$ cat src/rtl/arbitro_pkg.sv
// Shared definitions for the functionality arbiter.
//   estado_t    : state encoding. Its value is also the Grant/Estado output
//                 pattern, so the outputs come straight from the state register.
//   FUNC_NEUTRO : function code that means "no request".
//   vence()     : decides a same-function conflict; returns the winning station index.
package arbitro_pkg;

   typedef enum logic [1:0] {
      IDLE   = 2'b00,
      GRANT0 = 2'b01,
      GRANT1 = 2'b10,
      BOTH   = 2'b11
   } estado_t;

   localparam logic [2:0] FUNC_NEUTRO = 3'b000;

   // Higher user code wins. On a tie the station that did not own last wins.
   function automatic logic vence(input logic [2:0] user_a,
                                  input logic [2:0] user_b,
                                  input logic       last_owner);
      if (user_a > user_b) return 1'b0;
      if (user_b > user_a) return 1'b1;
      return ~last_owner;
   endfunction

endpackage

$ cat src/rtl/arbitro_de_funcionalidade_contador_de_retencao.sv
// Saturating hold counter for the arbiter.
// Ports:
//   clk, rst : clock and asynchronous active-high reset
//   clear    : forces the count to 0 (takes priority over enable)
//   enable   : increments the count; it stops at all-ones
//   count    : current hold count
//   ge_min   : count >= MIN_HOLD
//   ge_max   : count >= MAX_GRANT. Always 0 when MAX_GRANT is 0.
module contador_de_retencao #(
   parameter int WIDTH     = 10,
   parameter int MIN_HOLD  = 4,
   parameter int MAX_GRANT = 1000
) (
   input  logic             clk,
   input  logic             rst,
   input  logic             clear,
   input  logic             enable,
   output logic [WIDTH-1:0] count,
   output logic             ge_min,
   output logic             ge_max
);

   localparam logic [WIDTH-1:0] MIN_C = WIDTH'(MIN_HOLD);
   localparam logic [WIDTH-1:0] MAX_C = WIDTH'(MAX_GRANT);
   localparam logic             MAX_ON = (MAX_GRANT != 0);

   always_ff @(posedge clk or posedge rst) begin
      if (rst) begin
         count <= '0;
      end else if (clear) begin
         count <= '0;
      end else if (enable && (count != '1)) begin
         count <= count + 1'b1;
      end
   end

   assign ge_min = (count >= MIN_C);
   assign ge_max = MAX_ON & (count >= MAX_C);

endmodule

$ cat src/rtl/arbitro_de_funcionalidade.sv
// Registered arbiter that shares the LED matrix, status LEDs and display
// between station 0 and station 1.
// State table:
//   state  | meaning
//   IDLE   | no station owns the outputs
//   GRANT0 | station 0 owns the outputs alone
//   GRANT1 | station 1 owns the outputs alone
//   BOTH   | the stations request different functions and run concurrently
// Ports:
//   Clock, Reset   : clock and asynchronous active-high reset
//   User0, Func0   : station 0 user code (priority) and function request
//   User1, Func1   : station 1 user code (priority) and function request
//   Grant          : per-station ownership; drives the output mux selects
//   Espera         : per-station "requesting but not granted"
//   GrantUser      : user code of the sole owner, 0 in IDLE or BOTH
//   Estado         : current state code
module arbitro_de_funcionalidade
   import arbitro_pkg::*;
#(
   parameter int MIN_HOLD  = 4,
   parameter int MAX_GRANT = 1000
) (
   input  logic       Clock,
   input  logic       Reset,
   input  logic [2:0] User0,
   input  logic [2:0] Func0,
   input  logic [2:0] User1,
   input  logic [2:0] Func1,
   output logic [1:0] Grant,
   output logic [1:0] Espera,
   output logic [2:0] GrantUser,
   output logic [1:0] Estado
);

   localparam int HOLD_TOP = (MIN_HOLD > MAX_GRANT) ? MIN_HOLD : MAX_GRANT;
   localparam int HOLD_W   = $clog2(HOLD_TOP + 1);

   estado_t           state, next_state;
   logic              last_owner;
   logic [2:0]        grant_user;
   logic [1:0]        espera;
   logic [1:0]        next_grant;
   logic [HOLD_W-1:0] hold;
   logic              ge_min, ge_max;
   logic              req0, req1, conflito, funcs_differ;
   logic              winner, entering;
   estado_t           arb_state, idle_next;

   assign req0         = (Func0 != FUNC_NEUTRO);
   assign req1         = (Func1 != FUNC_NEUTRO);
   assign conflito     = req0 & req1 & (Func0 == Func1);
   assign funcs_differ = req0 & req1 & (Func0 != Func1);

   // A sole requester wins outright; otherwise the conflict rule decides.
   assign winner    = (req0 ^ req1) ? req1 : vence(User0, User1, last_owner);
   assign arb_state = winner ? GRANT1 : GRANT0;

   // Release from a grant reuses this, so a new owner is picked with no idle cycle.
   always_comb begin
      idle_next = arb_state;
      if (!req0 && !req1)  idle_next = IDLE;
      else if (funcs_differ) idle_next = BOTH;
   end

   always_comb begin
      next_state = state;
      case (state)
         IDLE: next_state = idle_next;
         GRANT0: begin
            if (!req0)                                   next_state = idle_next;
            else if (funcs_differ)                       next_state = BOTH;
            else if (conflito && (User1 > User0) && ge_min) next_state = GRANT1;
            else if (conflito && ge_max)                 next_state = GRANT1;
         end
         GRANT1: begin
            if (!req1)                                   next_state = idle_next;
            else if (funcs_differ)                       next_state = BOTH;
            else if (conflito && (User0 > User1) && ge_min) next_state = GRANT0;
            else if (conflito && ge_max)                 next_state = GRANT0;
         end
         BOTH: begin
            if (!req0 && !req1)    next_state = IDLE;
            else if (!req0)        next_state = GRANT1;
            else if (!req1)        next_state = GRANT0;
            else if (Func0 == Func1) next_state = arb_state;
         end
         default: next_state = IDLE;
      endcase
   end

   assign entering   = (next_state != state);
   assign next_grant = next_state;

   contador_de_retencao #(
      .WIDTH     (HOLD_W),
      .MIN_HOLD  (MIN_HOLD),
      .MAX_GRANT (MAX_GRANT)
   ) u_hold (
      .clk    (Clock),
      .rst    (Reset),
      .clear  (entering),
      .enable (1'b1),
      .count  (hold),
      .ge_min (ge_min),
      .ge_max (ge_max)
   );

   always_ff @(posedge Clock or posedge Reset) begin
      if (Reset) begin
         state      <= IDLE;
         last_owner <= 1'b1;
         grant_user <= 3'b000;
         espera     <= 2'b00;
      end else begin
         state <= next_state;
         if (entering && (next_state == GRANT0)) last_owner <= 1'b0;
         if (entering && (next_state == GRANT1)) last_owner <= 1'b1;
         case (next_state)
            GRANT0:  grant_user <= User0;
            GRANT1:  grant_user <= User1;
            default: grant_user <= 3'b000;
         endcase
         espera <= {req1 & ~next_grant[1], req0 & ~next_grant[0]};
      end
   end

   assign Grant     = state;
   assign Estado    = state;
   assign GrantUser = grant_user;
   assign Espera    = espera;

endmodule
$ cat config.mk
export PLATFORM = ihp-sg13g2
export DESIGN_NAME = arbitro_de_funcionalidade
export DESIGN_NICKNAME = d
export VERILOG_FILES = /design/src/rtl/arbitro_pkg.sv /design/src/rtl/arbitro_de_funcionalidade_contador_de_retencao.sv /design/src/rtl/arbitro_de_funcionalidade.sv
export SDC_FILE = /design/constraint.sdc
export NUM_CORES = 1
export LEC_CHECK = 0
export BUFFER_PORTS_ARGS = -buffer_cell sg13g2_buf_2
export CORE_AREA = 35 35 98 101
export DETAILED_ROUTE_END_ITERATION = 10
export DIE_AREA = 0 0 133 136
export HOLD_SLACK_MARGIN = 0.1
export PLACE_DENSITY = 0.83
export SLEW_MARGIN = 20
export SYNTH_ARGS = -nofsm -noshare
export SYNTH_HDL_FRONTEND = slang
export SYNTH_SLANG_ARGS = --single-unit
$ cat constraint.sdc
create_clock -name Clock -period 1.5 [get_ports Clock]
set_input_delay 0.3 -clock Clock [delete_from_list [all_inputs] [get_ports Clock]]
set_output_delay 0.3 -clock Clock [all_outputs]
set_load 0.05 [all_outputs]
==> results of run 1 <==
[stage by stage]
step	area [um2]	total power, mW	setup WS [ns]	cells	utilization (%)
2_1_floorplan	2050	0.8892	0.1365	138	-
3_3_place_gp	2359	0.9549	0.01748	175	62.02
3_5_place_dp	2359	0.9659	-0.1783	175	62.02
4_1_cts	2429	1.146	0.002598	183	63.88
5_1_grt	2506	1.199	0.002424	187	65.89
6_report	2506	1.150	0.06641	187	65.89
[state kept, by name (all words and copies together), names as in the netlist]
| signal | count |
|---|---|
| Espera | 2 |
| Estado | 2 |
| GrantUser | 3 |
| last_owner | 1 |
| u_hold.count | 10 |
[power by group through the flow]
stage          clock network, mW  logic [mW]  registers, mW
2_1_floorplan                  0       0.132          0.757
3_3_place_gp                   0       0.217          0.738
3_5_place_dp                   0       0.227          0.739
4_1_cts                    0.187       0.230          0.728
5_1_grt                    0.207       0.258          0.734
6_report                   0.181       0.237          0.731
[timing repair]
item                                    in CTS  in global routing
setup buffers                                1                  4
resized for setup                            1                 10
endpoints found under the setup margin       8                 14
pin swaps                                    1                  4
[layer usage]
layer	up-vias	track usage [%]	part of all wire [%]	wire length [um]
Metal5	-	0	0	0
Metal4	0	0	5.9	279
Metal3	47	5.296	42	2016
Metal2	544	9.736	52	2462
Metal1	594	-	-	-
[Yosys cell counts (all sizes together)]
master	number	area, um2
or3	2	25.40
dfrbpq	18	881.8
nand2b	2	18.14
nand2	12	87.09
inv	9	48.99
a21oi	8	72.58
xor2	2	29.03
a221oi	3	43.55
a22oi	3	32.55
nor2b	6	54.43
or2	1	9.072
nand3	5	45.36
a21o	4	50.80
and3	3	38.10
nor2	12	87.09
nor3	12	116.1
nand4	2	21.77
o21ai	13	117.9
mux2	1	18.14
nor4	5	76.20
xnor2	7	101.6
and2	2	18.14
nand3b	1	12.70
buf	5	43.55
[cell families (layout without fill, tap and decap cells)]
group / after synthesis / in the layout / share of synthesized area (%)
xor gates and xnor gates: 9 / 9 / 6.372
AOI/OAI and AO/OA: 31 / 31 / 15.48
buffers and inverters: 14 / 63 / 4.514
DFF: 18 / 18 / 43.01
muxes: 1 / 1 / 0.8850
and+or+nand+nor: 65 / 65 / 29.74
[critical path, stage by stage, from the launching register on]
cell and delay [ns]:
dfrbpq_2 0.21, nand4_1 0.14, buf_1 0.11, nor2_2 0.07, a21oi_1 0.04, a21o_1 0.14, nor3_2 0.13, mux2_2 0.23
buf_4 0.10, nor3_1 0.11
[worst max-delay path by stage]
stage	to	cells past startpoint	slack [ns]
final	u_hold.count[5]$_DFFE_PP0P_	9	0.07
after global routing	u_hold.count[5]$_DFFE_PP0P_	9	0.002
after CTS	u_hold.count[5]$_DFFE_PP0P_	8	0.003
after detailed placement	u_hold.count[5]$_DFFE_PP0P_	9	-0.18
after global placement	u_hold.count[5]$_DFFE_PP0P_	9	0.02
after floorplan	u_hold.count[4]$_DFFE_PP0P_	6	0.14
[area by class of cell]
cell class	instances	share of cell area [%]
sequential	18	35.55
timing repair buffer	47	15.50
clock inverter	2	0.4345
multi-input combinational	106	44.75
inverter	9	1.955
clock buffer	5	1.810
==> flow_summary.json, run 1 <==
{
  "insertion_delay_ns": 0.20,
  "synth_area_um2": 2050,
  "drive_gt1_share_pct": 22.46,
  "yosysUniqueCellTypes": 27,
  "clk_pin_slew_worst_paths_ns": 0.05,
  "power_frac_seq_pct": 63.6,
  "intPower_mw": 0.8708,
  "hold_violations": 0,
  "antenna_found_initial": 0,
  "r2r_setup_slack_ns": 0.07,
  "wl_per_cell_um": 25.44,
  "worst_hold_slack_ns": 0.3082,
  "clockBufferDepth": 2,
  "relSlewSlack_pct": 85.54,
  "cts_inserted_buffers": 5,
  "tritoncts": "built",
  "power.share.clock_pct": 15.8,
  "first_iter_violations": 108,
  "start_util_pct": 53.91,
  "fp.dieH_um": 136,
  "synth_seq_cells": 18,
  "port_buffers": 22,
  "p_sw_share_pct": 24.25,
  "seq_area_frac_synth_pct": 43.01,
  "vdd_drop_max_mv": 3.170,
  "hold_path_startpoint": "User1[0]",
  "dp_hpwl_um": 3786,
  "die-area_um2": 18090,
  "grt_first_pass_wirelength_um": 7120,
  "power.leakage_nw": 91.57,
  "rsz0062_at_grt": "false",
  "hold-path-cell-count": 3,
  "final.setup.tns_ns": 0,
  "maxSlewViolCount": 0,
  "endpoint_kind": "flip-flop",
  "timing.final.crit_share_pct": 95.57,
  "area_delta_synth_final_pct": 22.21,
  "whs_endpoint": "GrantUser[0]$_DFF_PP0_",
  "crit-reg2reg-launch": "u_hold.count[9]$_DFFE_PP0P_",
  "routed_wl_um": 4757,
  "reg2reg_depth": 9,
  "gr-total-overflow": 0,
  "cp_max_fo": 8,
  "drv_fanout": 0,
  "worstSetupStartpointType": "flip-flop",
  "globalplace.congestion": 0.5176,
  "cts-root-buf": "buf_2",
  "syn_nets": 152,
  "ant_nets": 0,
  "cp-startpoint": "u_hold.count[9]$_DFFE_PP0P_",
  "syn-instance-count": 138,
  "grt_usage_pct": 3.625,
  "rr_endpoint": "u_hold.count[5]$_DFFE_PP0P_",
  "fp.coreArea_um2": 3803,
  "worstMarginPinSlew_ns": 0.3626,
  "cts_hold_repair.buffers": 0,
  "min_period_ns": 1.434,
  "grt_max_degree": 9,
  "htree_levels": 2,
  "clock-sinks": 18,
  "num_vias": 1185,
  "hp-class": "in2reg",
  "finalClockSkew_ns": 0.01525,
  "run_status": "completed",
  "num_tap_cells": 0,
  "comb_power_share_pct": 20.7,
  "drt_first_pass_iters": 4,
  "die_w_um": 133,
  "postSynthAreaPerCell_um2": 14.86,
  "cp.required_ns": 1.55,
  "layout_common_cells": "buf_2 (27), buf_1 (24), dfrbpq_1 (13), o21ai_1 (13), nand2_1 (12)",
  "grt_pass1_vias": 1082,
  "arrival_ns": 1.48,
  "viasPerCell": 6.337,
  "finalSetupViolations": 0,
  "worstSetupPathType": "reg2reg",
  "num_rows": 16,
  "io_pins": 23,
  "nets": 201,
  "layout_commonest_cell": "buf_2",
  "yosysWarnings": 1,
  "regArea_um2": 890.9,
  "powerDensity_nw_per_um2": 458.8,
  "power.switching_mw": 0.2788,
  "fillers": 201,
  "cap_violations": 0,
  "post-route-drc-count": 0,
  "fmax_mhz": 697.6,
  "multiInputGateArea_um2": 1121,
  "diodes": 0
}
No activity file was read; power rests on OpenSTA's default activity.
==> run 2: changes to the inputs <==
--- a/config.mk
+++ b/config.mk
@@ -6,11 +6,15 @@
 export NUM_CORES = 1
 export LEC_CHECK = 0
 export BUFFER_PORTS_ARGS = -buffer_cell sg13g2_buf_2
-export CORE_AREA = 35 35 98 101
+export CELL_PAD_IN_SITES_DETAIL_PLACEMENT = 0
+export CELL_PAD_IN_SITES_GLOBAL_PLACEMENT = 1
+export CORE_MARGIN = 35
+export CORE_UTILIZATION = 43
 export DETAILED_ROUTE_END_ITERATION = 10
-export DIE_AREA = 0 0 133 136
+export GPL_TIMING_DRIVEN = 0
 export HOLD_SLACK_MARGIN = 0.1
-export PLACE_DENSITY = 0.83
+export MAX_ROUTING_LAYER = Metal4
+export PLACE_DENSITY = 0.86
 export SLEW_MARGIN = 20
 export SYNTH_ARGS = -nofsm -noshare
 export SYNTH_HDL_FRONTEND = slang
==> run 2 against run 1 <==
  * Sequential share of layout area down 1.8 points
  * Final cell count is 5.3% higher
  * Sequential power about the same
  * Non-clock buffer count grew 10
  * Critical path depth increased by 1
  * Clock power is essentially flat
  * Core utilization shrank 6.0 points
  * Register-to-register slack lost 0.04 ns
  * Clock skew down 0.0090 ns
  * Power up 1.5%
  * Flip-flop and latch count unchanged
==> flow_summary.json, run 2 (same netlist as run 1, synthesis figures left out) <==
{
  "run_status": "completed",
  "ant_nets": 0,
  "placedCellCount": 167,
  "timing.final.crit_share_pct": 98.45,
  "die-area_um2": 19330,
  "antenna_found_initial": 0,
  "rsz0062_at_grt": "true",
  "vdd_drop_max_mv": 4.236,
  "cp.required_ns": 1.56,
  "fp.dieH_um": 139.1,
  "hp-class": "in2reg",
  "multiInputGateArea_um2": 1163,
  "worstSetupPathType": "reg2reg",
  "area_delta_synth_final_pct": 28.76,
  "worstSetupStartpointType": "flip-flop",
  "grt_first_pass_wirelength_um": 6976,
  "fillers": 244,
  "num_tap_cells": 0,
  "hold_path_startpoint": "User1[2]",
  "start_util_pct": 46.48,
  "fmax_mhz": 677.2,
  "worstMarginPinSlew_ns": 0.2932,
  "whs_endpoint": "GrantUser[2]$_DFF_PP0_",
  "first_iter_violations": 100,
  "cts_inserted_buffers": 5,
  "clk_pin_slew_worst_paths_ns": 0.06,
  "endpoint_kind": "flip-flop",
  "layout_commonest_cell": "buf_1",
  "cts-root-buf": "buf_2",
  "relSlewSlack_pct": 88.31,
  "final_cell_count_no_fill": 197,
  "design_area_um2": 2640,
  "finalClockSkew_ns": 0.006254,
  "maxSlewViolCount": 0,
  "insertion_delay_ns": 0.19,
  "hold_violations": 0,
  "post-route-drc-count": 0,
  "port_buffers": 22,
  "finalSetupViolations": 0,
  "wl_metal3_um": 2098,
  "powerDensity_nw_per_um2": 442.1,
  "final.setup.tns_ns": 0,
  "tritoncts": "built",
  "rr_endpoint": "u_hold.count[6]$_DFFE_PP0P_",
  "htree_levels": 2,
  "layout_common_cells": "buf_1 (32), buf_2 (28), dfrbpq_1 (13), o21ai_1 (13)",
  "drive_gt1_share_pct": 25.89,
  "hold-path-cell-count": 3,
  "r2r_setup_slack_ns": 0.02,
  "clock-sinks": 18,
  "cp_max_fo": 8,
  "total_power_mw": 1.167,
  "wl_metal2_um": 2571,
  "min_period_ns": 1.477,
  "regMostFlops": "u_hold.count",
  "die_w_um": 139.1,
  "gr-total-overflow": 0,
  "largest_reg_flops": 10,
  "power.leakage_nw": 123.7,
  "cts_hold_repair.buffers": 0,
  "cap_violations": 0,
  "fp.coreArea_um2": 4411,
  "viasPerCell": 5.939,
  "wl_per_cell_um": 24.14,
  "clockBufferDepth": 2,
  "wl_metal4_um": 86,
  "reg2reg_depth": 10,
  "regArea_um2": 890.9,
  "diodes": 0,
  "io_pins": 23,
  "postPlaceCellArea_um2": 2301,
  "arrival_ns": 1.54,
  "num_rows": 17,
  "crit-reg2reg-launch": "u_hold.count[9]$_DFFE_PP0P_",
  "grt_usage_pct": 4.371,
  "drt_first_pass_iters": 4,
  "drv_fanout": 0,
  "globalplace.congestion": 0.6391,
  "grt_max_degree": 9,
  "grt_pass1_vias": 1160,
  "num_vias": 1170,
  "dp_hpwl_um": 3365,
  "routed_wl_um": 4756,
  "nets": 211
}
run 2: routing by layer:
layer	global-route usage [%]	share of wire, %
Metal2	7.574	54
Metal3	5.302	44
Metal4	0	1.8
Metal5	-	0
run 2: critical path, cell delays in order (launching register included):
cell and delay (ns):
dfrbpq_2 0.21, buf_2 0.08, nor4_2 0.15, a22oi_1 0.09
o21ai_1 0.06, a221oi_1 0.16, nor3_2 0.14, mux2_1 0.19
buf_4 0.09, buf_8 0.08, nor3_1 0.10
run 2: power by group:
part | internal, mW | switching, mW
Sequential | 0.704 | 0.0256
Combinational | 0.110 | 0.150
Clock | 0.0702 | 0.107
run 2: worst max path at each step:
stage          depth (start not counted)                         from                           to
2_1_floorplan                          6          Estado[0]$_DFF_PP0_  u_hold.count[4]$_DFFE_PP0P_
3_3_place_gp                           9                     User0[0]  u_hold.count[4]$_DFFE_PP0P_
3_5_place_dp                          10                     User0[0]  u_hold.count[4]$_DFFE_PP0P_
4_1_cts                                9  u_hold.count[5]$_DFFE_PP0P_  u_hold.count[4]$_DFFE_PP0P_
5_1_grt                               10  u_hold.count[9]$_DFFE_PP0P_  u_hold.count[4]$_DFFE_PP0P_
6_report                              10  u_hold.count[9]$_DFFE_PP0P_  u_hold.count[6]$_DFFE_PP0P_
run 2: repair_timing:
action                                  4_1_cts  5_1_grt
pin swaps                                     4       11
gates resized for setup                       9       13
setup buffers                                10       14
endpoints found under the hold margin         0        0
endpoints found under the setup margin        9       15
run 2: layout make-up:
class,instances,share of cell area [%]
repair buffers,52,16.49
clock buffers,5,1.718
inverters,9,1.924
plain buffers,5,1.649
multi-input cells,106,44.06
flip-flops and latches,18,33.75
clock inverters,2,0.4124
run 2: metrics by stage:
step	utilization [%]	hold WS [ns]	setup WS, ns
floorplan	-	0.2847	0.1365
global placement	51.01	0.3058	-0.06768
detailed placement	52.16	0.3128	-0.2080
CTS	56.07	0.2898	0.02471
global route	59.85	0.2978	-0.08454
finish	59.85	0.3120	0.02330
==> run 3: changes to the inputs <==
--- a/config.mk
+++ b/config.mk
@@ -9,12 +9,12 @@
 export CELL_PAD_IN_SITES_DETAIL_PLACEMENT = 0
 export CELL_PAD_IN_SITES_GLOBAL_PLACEMENT = 1
 export CORE_MARGIN = 35
-export CORE_UTILIZATION = 43
+export CORE_UTILIZATION = 46
 export DETAILED_ROUTE_END_ITERATION = 10
 export GPL_TIMING_DRIVEN = 0
 export HOLD_SLACK_MARGIN = 0.1
 export MAX_ROUTING_LAYER = Metal4
-export PLACE_DENSITY = 0.86
+export PLACE_DENSITY = 0.91
 export SLEW_MARGIN = 20
 export SYNTH_ARGS = -nofsm -noshare
 export SYNTH_HDL_FRONTEND = slang
==> constraint.sdc (replaced) <==
create_clock -name Clock -period 1.7 [get_ports Clock]
set_input_delay 0.34 -clock Clock [delete_from_list [all_inputs] [get_ports Clock]]
set_output_delay 0.34 -clock Clock [all_outputs]
set_load 0.05 [all_outputs]
==> run 3 against run 2 <==
  * Sequential power decreased by 12%
  * Combinational power fell by 23%
  * Highest routed layer unchanged
  * Largest power group unchanged
  * Clock skew up 0.0015 ns
  * Clock-buffer cell count did not move
  * Critical path type is now in2reg
==> flow_summary.json, run 3 (same netlist as run 1, synthesis figures left out) <==
{
  "setup_ws_ns": 0.1073,
  "relSlewSlack_pct": 81.82,
  "clk_pin_slew_worst_paths_ns": 0.06,
  "cp.required_ns": 1.76,
  "worstMarginPinSlew_ns": 0.4559,
  "worstSetupPathType": "in2reg",
  "pre_cts_ws_ns": -0.05559,
  "antenna_found_initial": 0,
  "worstSetupStartpointType": "primary input",
  "drt_first_pass_iters": 4,
  "tritoncts": "built",
  "drv_fanout": 0,
  "regArea_um2": 881.8,
  "grt_first_pass_wirelength_um": 6516,
  "htree_levels": 2,
  "nets": 188,
  "multiInputGateArea_um2": 1105,
  "crit_chain": "buf_2 > xnor2_1 > nand4_1 > and2_1 > a221oi_1 > nor3_2 > mux2_1 > buf_4 > buf_1 > nor4_2",
  "max_stage_delay_ns": 0.24,
  "diodes": 0,
  "arrival_ns": 1.65,
  "clockBufferDepth": 2,
  "fp.dieH_um": 136.8,
  "largest_reg_flops": 10,
  "min_period_ns": 1.593,
  "design_area_um2": 2386,
  "timing.final.crit_share_pct": 93.69,
  "ant_nets": 0,
  "cp_num_buf_inv": 3,
  "vdd_drop_max_mv": 3.842,
  "die_w_um": 136.8,
  "grt_max_degree": 9,
  "routed_wl_um": 4175,
  "final.setup.tns_ns": 0,
  "clock-sinks": 18,
  "layout_commonest_cell": "buf_2",
  "gr-total-overflow": 0,
  "globalplace.congestion": 0.6667,
  "power.leakage_nw": 112.4,
  "fmax_mhz": 627.9,
  "crit_family": "simple AND/OR/NAND/NOR gates",
  "port_buffers": 22,
  "num_tap_cells": 0,
  "hp-class": "reg2reg",
  "num_vias": 1072,
  "start_util_pct": 50.81,
  "regMostFlops": "u_hold.count",
  "layout_common_cells": "buf_2 (27), dfrbpq_1 (18), o21ai_1 (13)",
  "hold_violations": 0,
  "cts_inserted_buffers": 5,
  "first_iter_violations": 62,
  "rsz0062_at_grt": "false",
  "powerDensity_nw_per_um2": 418.5,
  "drive_gt1_share_pct": 19.54,
  "insertion_delay_ns": 0.19,
  "endpoint_kind": "flip-flop",
  "fp.coreArea_um2": 4035,
  "finalClockSkew_ns": 0.007785,
  "fillers": 226,
  "dp_hpwl_um": 3440,
  "wl_per_cell_um": 23.99,
  "num_rows": 16,
  "postCtsSetupBuffers": 0,
  "grt_pass1_vias": 1099,
  "postPlaceCellArea_um2": 2301,
  "cap_violations": 0,
  "cp_max_fo": 8,
  "io_pins": 23,
  "post-route-drc-count": 0,
  "cts-root-buf": "buf_2",
  "finalSetupViolations": 0,
  "maxSlewViolCount": 0,
  "die-area_um2": 18700,
  "viasPerCell": 6.161,
  "slowest_stage": "a221oi_1",
  "area_delta_synth_final_pct": 16.37,
  "run_status": "completed",
  "grt_usage_pct": 4.376
}
run 3: cell types whose count changed in the layout (fill, tap and decap cells not counted), sizes merged:
cell / previous run / this run
buf: 62 / 39
run 3: final cells by class:
cell class              instances  area share, %
multi-input cells             106          46.31
flip-flops and latches         18          36.96
repair buffers                 29          10.49
inverters                       9          2.053
clock buffers                   5          1.901
plain buffers                   5          1.825
clock inverters                 2         0.4563
run 3: path summary, 6_finish.rpt:
| check | start | end | slack (ns) | cells past startpoint |
|---|---|---|---|---|
| worst max-delay path | User0[2] | u_hold.count[4]$_DFFE_PP0P_ | 0.11 | 10 |
| max in group asynchronous | Reset | u_hold.count[6]$_DFFE_PP0P_ | 0.96 | 3 |
| worst min-delay path | last_owner$_DFFE_PP1P_ | last_owner$_DFFE_PP1P_ | 0.33 | 2 |
| worst max register to register | u_hold.count[8]$_DFFE_PP0P_ | u_hold.count[4]$_DFFE_PP0P_ | 0.12 | 9 |
| min in group asynchronous | Reset | u_hold.count[9]$_DFFE_PP0P_ | 0.43 | 2 |
| worst min register to register | last_owner$_DFFE_PP1P_ | last_owner$_DFFE_PP1P_ | 0.33 | 2 |
run 3: timing repair:
| item | in CTS | in global routing |
|---|---|---|
| setup endpoints to repair | 0 | 8 |
| resized for setup | 0 | 3 |
| hold buffers | 0 | 0 |
run 3: report_power, final:
part	switching (mW)	internal, mW	total (mW)
logic	0.120	0.0806	0.201
registers	0.0230	0.621	0.644
clock network	0.0915	0.0619	0.154
run 3: layer usage:
metal | wire length (um) | part of all wire [%] | global-route usage [%]
Metal4 | 123 | 2.9 | 0
Metal5 | 0 | 0 | -
Metal2 | 1904 | 46 | 6.498
Metal3 | 2146 | 51 | 6.154
run 3: worst reg2reg max path: stages, from the launching register on:
cell and delay (ns):
dfrbpq_1 0.25, nand4_1 0.20, nor2_1 0.12, a21oi_1 0.05, a21o_1 0.15, nor3_2 0.10, mux2_1 0.19, buf_4 0.08
buf_1 0.16, nor4_2 0.15
run 3: stage by stage:
step / hold WS (ns) / std cells / total power, mW / utilization [%]
finish: 0.3289 / 174 / 0.9986 / 59.13
detailed placement: 0.3098 / 167 / 0.8486 / 57.01
floorplan: 0.2847 / 138 / 0.7846 / -
global route: 0.3237 / 174 / 1.042 / 59.13
CTS: 0.3270 / 174 / 0.9995 / 58.41
global placement: 0.3039 / 160 / 0.8358 / 55.76
